$ cat config.mk
export PLATFORM = asap7
export DESIGN_NAME = bcd_to_hex_seq_ctrl
export DESIGN_NICKNAME = d
export VERILOG_FILES = /design/src/rtl/bcd_pkg.sv /design/src/rtl/bcd_digit_adjust.sv /design/src/rtl/bcd_to_hex_seq_ctrl.sv
export SDC_FILE = /design/constraint.sdc
export NUM_CORES = 1
export LEC_CHECK = 0
export BUFFER_PORTS_ARGS = -buffer_cell BUFx4_ASAP7_75t_R
export CORE_ASPECT_RATIO = 0.8
export CORE_MARGIN = 1.2
export CORE_UTILIZATION = 50
export CORNER = BC
export DETAILED_ROUTE_END_ITERATION = 16
export PLACE_DENSITY = 0.72
export SETUP_SLACK_MARGIN = 40.0
export SLEW_MARGIN = 30
export SYNTH_ARGS = -nofsm -noshare
export SYNTH_HDL_FRONTEND = slang
export SYNTH_SLANG_ARGS = --single-unit
export TNS_END_PERCENT = 50
$ cat constraint.sdc
# times in ps, capacitances in fF
create_clock -name CLK -period 550 [get_ports CLK]
set_input_delay 82.5 -clock CLK [delete_from_list [all_inputs] [get_ports CLK]]
set_output_delay 82.5 -clock CLK [all_outputs]
set_load 10 [all_outputs]
$ cat src/rtl/bcd_pkg.sv
// Shared encodings and constants for the sequential BCD-to-binary converter.
package bcd_pkg;

  typedef enum logic [1:0] {
    S_IDLE  = 2'd0,
    S_CHECK = 2'd1,
    S_SHIFT = 2'd2,
    S_DONE  = 2'd3
  } state_e;

  localparam logic [3:0] BCD_DIGIT_MAX = 4'd9;
  localparam logic [3:0] DD_THRESH     = 4'd8;
  localparam logic [3:0] DD_CORR       = 4'd3;

endpackage

$ cat src/rtl/bcd_digit_adjust.sv
// Reverse double-dabble digit correction: a post-shift digit of 8 or more loses 3.
// Purely combinational, zero latency, no flow control.
module bcd_digit_adjust
  import bcd_pkg::*;
(
  input  logic [3:0] dig_i,
  output logic [3:0] dig_o
);

  assign dig_o = (dig_i >= DD_THRESH) ? (dig_i - DD_CORR) : dig_i;

endmodule

$ cat src/rtl/bcd_to_hex_seq_ctrl.sv
// Validates a packed BCD word, then converts it to binary one bit per enabled clock.
// Latency: 2 + BIN_W enabled edges from START to DONE (2 on an invalid digit); START is ignored while BUSY.
module bcd_to_hex_seq_ctrl
  import bcd_pkg::*;
#(
  parameter int DIGITS = 4,
  parameter int BIN_W  = 14
) (
  input  logic                CLK,
  input  logic                RST_N,
  input  logic                EN,
  input  logic                START,
  input  logic [4*DIGITS-1:0] IN,
  output logic                BUSY,
  output logic                DONE,
  output logic                ERR,
  output logic [BIN_W-1:0]    OUT
);

  localparam int BCD_W = 4 * DIGITS;
  localparam int CNT_W = $clog2(BIN_W);
  localparam logic [CNT_W-1:0] LAST_CNT = CNT_W'(BIN_W - 1);

  state_e             state_q, state_d;
  logic [BCD_W-1:0]   bcd_q, bcd_d;
  logic [BIN_W-1:0]   bin_q, bin_d;
  logic [CNT_W-1:0]   cnt_q, cnt_d;
  logic               err_q, err_d;
  logic [BIN_W-1:0]   out_q, out_d;

  logic [BCD_W+BIN_W-1:0] shifted;
  logic [BCD_W-1:0]       sh_bcd;
  logic [BIN_W-1:0]       sh_bin;
  logic [BCD_W-1:0]       adj_bcd;
  logic                   digit_bad;

  // The BCD and binary halves shift as one word; only the BCD digits get corrected.
  assign shifted = {bcd_q, bin_q} >> 1;
  assign sh_bcd  = shifted[BCD_W+BIN_W-1:BIN_W];
  assign sh_bin  = shifted[BIN_W-1:0];

  for (genvar g = 0; g < DIGITS; g++) begin : g_adj
    bcd_digit_adjust u_adj (
      .dig_i (sh_bcd[4*g +: 4]),
      .dig_o (adj_bcd[4*g +: 4])
    );
  end

  always_comb begin
    digit_bad = 1'b0;
    for (int i = 0; i < DIGITS; i++) begin
      if (bcd_q[4*i +: 4] > BCD_DIGIT_MAX) digit_bad = 1'b1;
    end
  end

  always_comb begin
    state_d = state_q;
    bcd_d   = bcd_q;
    bin_d   = bin_q;
    cnt_d   = cnt_q;
    err_d   = err_q;
    out_d   = out_q;
    case (state_q)
      S_IDLE, S_DONE: begin
        if (START) begin
          bcd_d   = IN;
          bin_d   = '0;
          err_d   = 1'b0;
          state_d = S_CHECK;
        end else begin
          state_d = S_IDLE;
        end
      end
      S_CHECK: begin
        if (digit_bad) begin
          err_d   = 1'b1;
          out_d   = '0;
          state_d = S_DONE;
        end else begin
          cnt_d   = '0;
          state_d = S_SHIFT;
        end
      end
      S_SHIFT: begin
        bcd_d = adj_bcd;
        bin_d = sh_bin;
        cnt_d = cnt_q + CNT_W'(1);
        // cnt_q still holds the pre-increment value: this is the BIN_W-th shift.
        if (cnt_q == LAST_CNT) begin
          out_d   = sh_bin;
          state_d = S_DONE;
        end
      end
      default: state_d = S_IDLE;
    endcase
  end

  always_ff @(posedge CLK or negedge RST_N) begin
    if (!RST_N) begin
      state_q <= S_IDLE;
      bcd_q   <= '0;
      bin_q   <= '0;
      cnt_q   <= '0;
      err_q   <= 1'b0;
      out_q   <= '0;
    end else if (EN) begin
      state_q <= state_d;
      bcd_q   <= bcd_d;
      bin_q   <= bin_d;
      cnt_q   <= cnt_d;
      err_q   <= err_d;
      out_q   <= out_d;
    end
  end

  assign BUSY = (state_q == S_CHECK) || (state_q == S_SHIFT);
  assign DONE = (state_q == S_DONE);
  assign ERR  = err_q;
  assign OUT  = out_q;

endmodule

==> results.sh <==
export IMPL_status="finished, final reports clean"
export IMPL_holdCritPathClass="flip-flop to flip-flop"
export IMPL_first_iter_violations=95
export IMPL_pre_cts_slack_ps=268
export IMPL_synth_seq_cells=50
export IMPL_critical_path_required_ps=468
export IMPL_top_ff_cell_synth="DFFASRHQNx1_ASAP7_75t_R"
export IMPL_placementRows=28
export IMPL_place_port_buffers=36
export IMPL_post_synth_cell_area_avg_um2=0.155
export IMPL_dpl_hpwl_um=493
export IMPL_post_route_cell_area_um2=46.0
export IMPL_dr_pass1_iterations=3
export IMPL_num_vias=2610
export IMPL_number_of_sinks_on_the_clock_net=50
export IMPL_fin_util=0.619
export IMPL_antenna_left=0
export IMPL_yosys_warnings=1
export IMPL_globalRouteTotalUtil=0.0687
export IMPL_initial_utilization=0.527
export IMPL_synth_async_reset_ratio=1.00
export IMPL_synth_distinct_cells=35
export IMPL_post_cts_setup_buffer_count=0
export IMPL_net_count_final=348
export IMPL_end_kind="output pin"
export IMPL_grt_first_pass_wirelength_mm=1.16
export IMPL_tightest_slew_ps=174
export IMPL_clk_pin_slew_worst_paths_ps=38
export IMPL_final_layout_size_suffix_gt1_frac=0.267
export IMPL_syn_cell_area_um2=39.2
export IMPL_setup_violations_final=0
export IMPL_sw_frac_of_total=0.475
export IMPL_worst_endpoint_arrival_ps=253
export IMPL_startpoint_type="flip-flop"
export IMPL_grt_start_max_net_pins=51
export IMPL_wirelength_um=696
export IMPL_die_area_um2=127
export IMPL_die_x_um=12.3
export IMPL_clock_power_share=0.092
export IMPL_max_cap_violations=0
export IMPL_avgRoutedWirePerCell_um=1.81
export IMPL_coreArea_um2=74.3
export IMPL_dpl_instance_area_um2=45.1
export IMPL_layout_worst_path_cycle_share=0.610
export IMPL_timing_hold_violations_final=0
export IMPL_vias_in_the_first_global_route=2399
export IMPL_internal_cell_power_uw=382
export IMPL_fp_dieH_um=10.3
export IMPL_slew_viol_final=0
export IMPL_vdd_ir_drop_worst_mv=4.04
export IMPL_placed_cell_count=377
export IMPL_remaining_drc_errors=0
export IMPL_syn_inst=253
export IMPL_cts_inserted_buffers=5
export IMPL_fin_skew_ps=4.95
export IMPL_layout_setup_ws_ps=214
export IMPL_worstSkewPairLatency_ps=44
export IMPL_rsz0062_at_grt="false"
export IMPL_cts_tree="done"
export IMPL_cts_resized=0
export IMPL_area_growth_syn_to_layout_pct=17.4
export IMPL_setup_worst_path_class="flip-flop to output pin"
export IMPL_timing_critical_path_fanout_max=46
export IMPL_portion_of_the_post_synthesis_area_used_by_sequential_elements=0.484
export IMPL_power_sequential_fraction=0.374
export IMPL_grt_overflow=0
export IMPL_max_clock_path_buffers=2
export IMPL_switchingPower_uw=345
export IMPL_fmaxAchievable_ghz=2.98
export IMPL_timing_max_slew_rel_slack=0.457
export IMPL_cts_root_buffer_cell="BUFx2_ASAP7_75t_R"
export IMPL_p_leak_uw=0.0208
export IMPL_vias_per_cell=6.78
export IMPL_io_pin_count=37
export IMPL_cellPowerDensity_nw_per_um2=15800
export IMPL_share_comb_of_total_power=0.534
export IMPL_globalplace_congestion=0.537
export IMPL_mostFrequentLayoutCells="DFFASRHQNx1_ASAP7_75t_R (50), TIEHIx1_ASAP7_75t_R (50), BUFx4_ASAP7_75t_R (36)"
export IMPL_antenna_diode_count=0
export IMPL_post_layout_nonfiller_instances=385
export IMPL_final_total_negative_setup_slack_ps=0
export IMPL_final_period_minus_worst_setup_slack_ps=336
export IMPL_post_cts_hold_buffer_count=0
export IMPL_h_tree_depth=2
-- power by group through the flow --
stage	sequential, uW	combinational, uW	clock [uW]
after floorplan	254	358	0
after global placement	274	386	0
after detailed placement	275	388	0
after CTS	271	389	69.2
after global routing	277	404	71.8
final	272	388	67.1
-- state kept, by name (all words and copies together) (netlist names) --
signal,cells
bin_q,13
bcd_q,16
OUT,14
state_q,2
ERR,1
cnt_q,4
-- layer usage --
metal	global-route usage	up-vias	routed length [um]
M1	-	974	-
M2	0.172	1474	293
M3	0.126	139	318
M4	0.0240	23	69
M5	0.0144	0	15
M6	0	0	0
M7	0	-	0
-- cells in the mapped netlist (2+ instances only) --
cell / n / share of area
BUFx3_ASAP7_75t_R: 5 / 0.011
XNOR2x2_ASAP7_75t_R: 5 / 0.020
NAND2x1_ASAP7_75t_R: 15 / 0.033
AND2x2_ASAP7_75t_R: 5 / 0.011
OA21x2_ASAP7_75t_R: 6 / 0.016
OA211x2_ASAP7_75t_R: 11 / 0.033
OR3x4_ASAP7_75t_R: 6 / 0.020
AOI21x1_ASAP7_75t_R: 9 / 0.027
OAI21x1_ASAP7_75t_R: 15 / 0.045
AO21x1_ASAP7_75t_R: 13 / 0.029
DFFASRHQNx1_ASAP7_75t_R: 50 / 0.48
AND3x1_ASAP7_75t_R: 7 / 0.016
NOR2x1_ASAP7_75t_R: 10 / 0.022
BUFx2_ASAP7_75t_R: 9 / 0.017
OAI22x1_ASAP7_75t_R: 17 / 0.063
AND4x1_ASAP7_75t_R: 3 / 0.0078
AOI221x1_ASAP7_75t_R: 2 / 0.010
BUFx6f_ASAP7_75t_R: 2 / 0.0074
OA22x2_ASAP7_75t_R: 3 / 0.011
INVx1_ASAP7_75t_R: 29 / 0.032
OR3x1_ASAP7_75t_R: 15 / 0.033
XOR2x2_ASAP7_75t_R: 2 / 0.0082
AO221x1_ASAP7_75t_R: 2 / 0.0074
-- area by class of cell --
type,count,area (um^2)
Timing Repair Buffer,36,3.67
Fill cell,414,28.3
Multi-Input combinational cell,154,17.3
Sequential cell,50,19.0
Inverter,31,1.40
Tie cell,50,2.19
Tap cell,56,1.63
Clock inverter,3,0.496
Clock buffer,5,0.365
-- worst max-delay path: stages, from the launching register on --
cell	delay, ps
DFFASRHQNx1_ASAP7_75t_R	71
INVx2_ASAP7_75t_R	21
NAND2x2_ASAP7_75t_R	56
NAND2x1_ASAP7_75t_R	17
BUFx4_ASAP7_75t_R	33
-- metrics by stage --
| step | hold WS (ps) | total power (uW) |
|---|---|---|
| 6_report | 36.9 | 727 |
| 5_1_grt | 38.8 | 753 |
| 4_1_cts | 38.1 | 730 |
| 3_5_place_dp | 38.1 | 664 |
| 3_3_place_gp | 37.9 | 660 |
| 2_1_floorplan | 36.8 | 612 |
-- cells by family after synthesis --
logic type	synth area share
other	0.00112
buffers and inverters	0.0741
xor gates and xnor gates	0.0287
adders and majority gates	0.00335
DFF	0.484
AOI/OAI and AO/OA	0.253
and+or+nand+nor	0.156
-- final timing paths --
path	depth (start not counted)	slack (ps)	endpoint	from
setup / recovery	4	214	BUSY	state_q[1]
hold / removal	1	37	bin_q[6]	bin_q[7]
setup reg to reg	5	300	bcd_q[10]	state_q[1]
hold reg to reg	1	37	bin_q[6]	bin_q[7]
max in group asynchronous	1	475	OUT[8]	RST_N
min in group asynchronous	1	47	bcd_q[3]	RST_N
(Power assumes the default switching activity.)
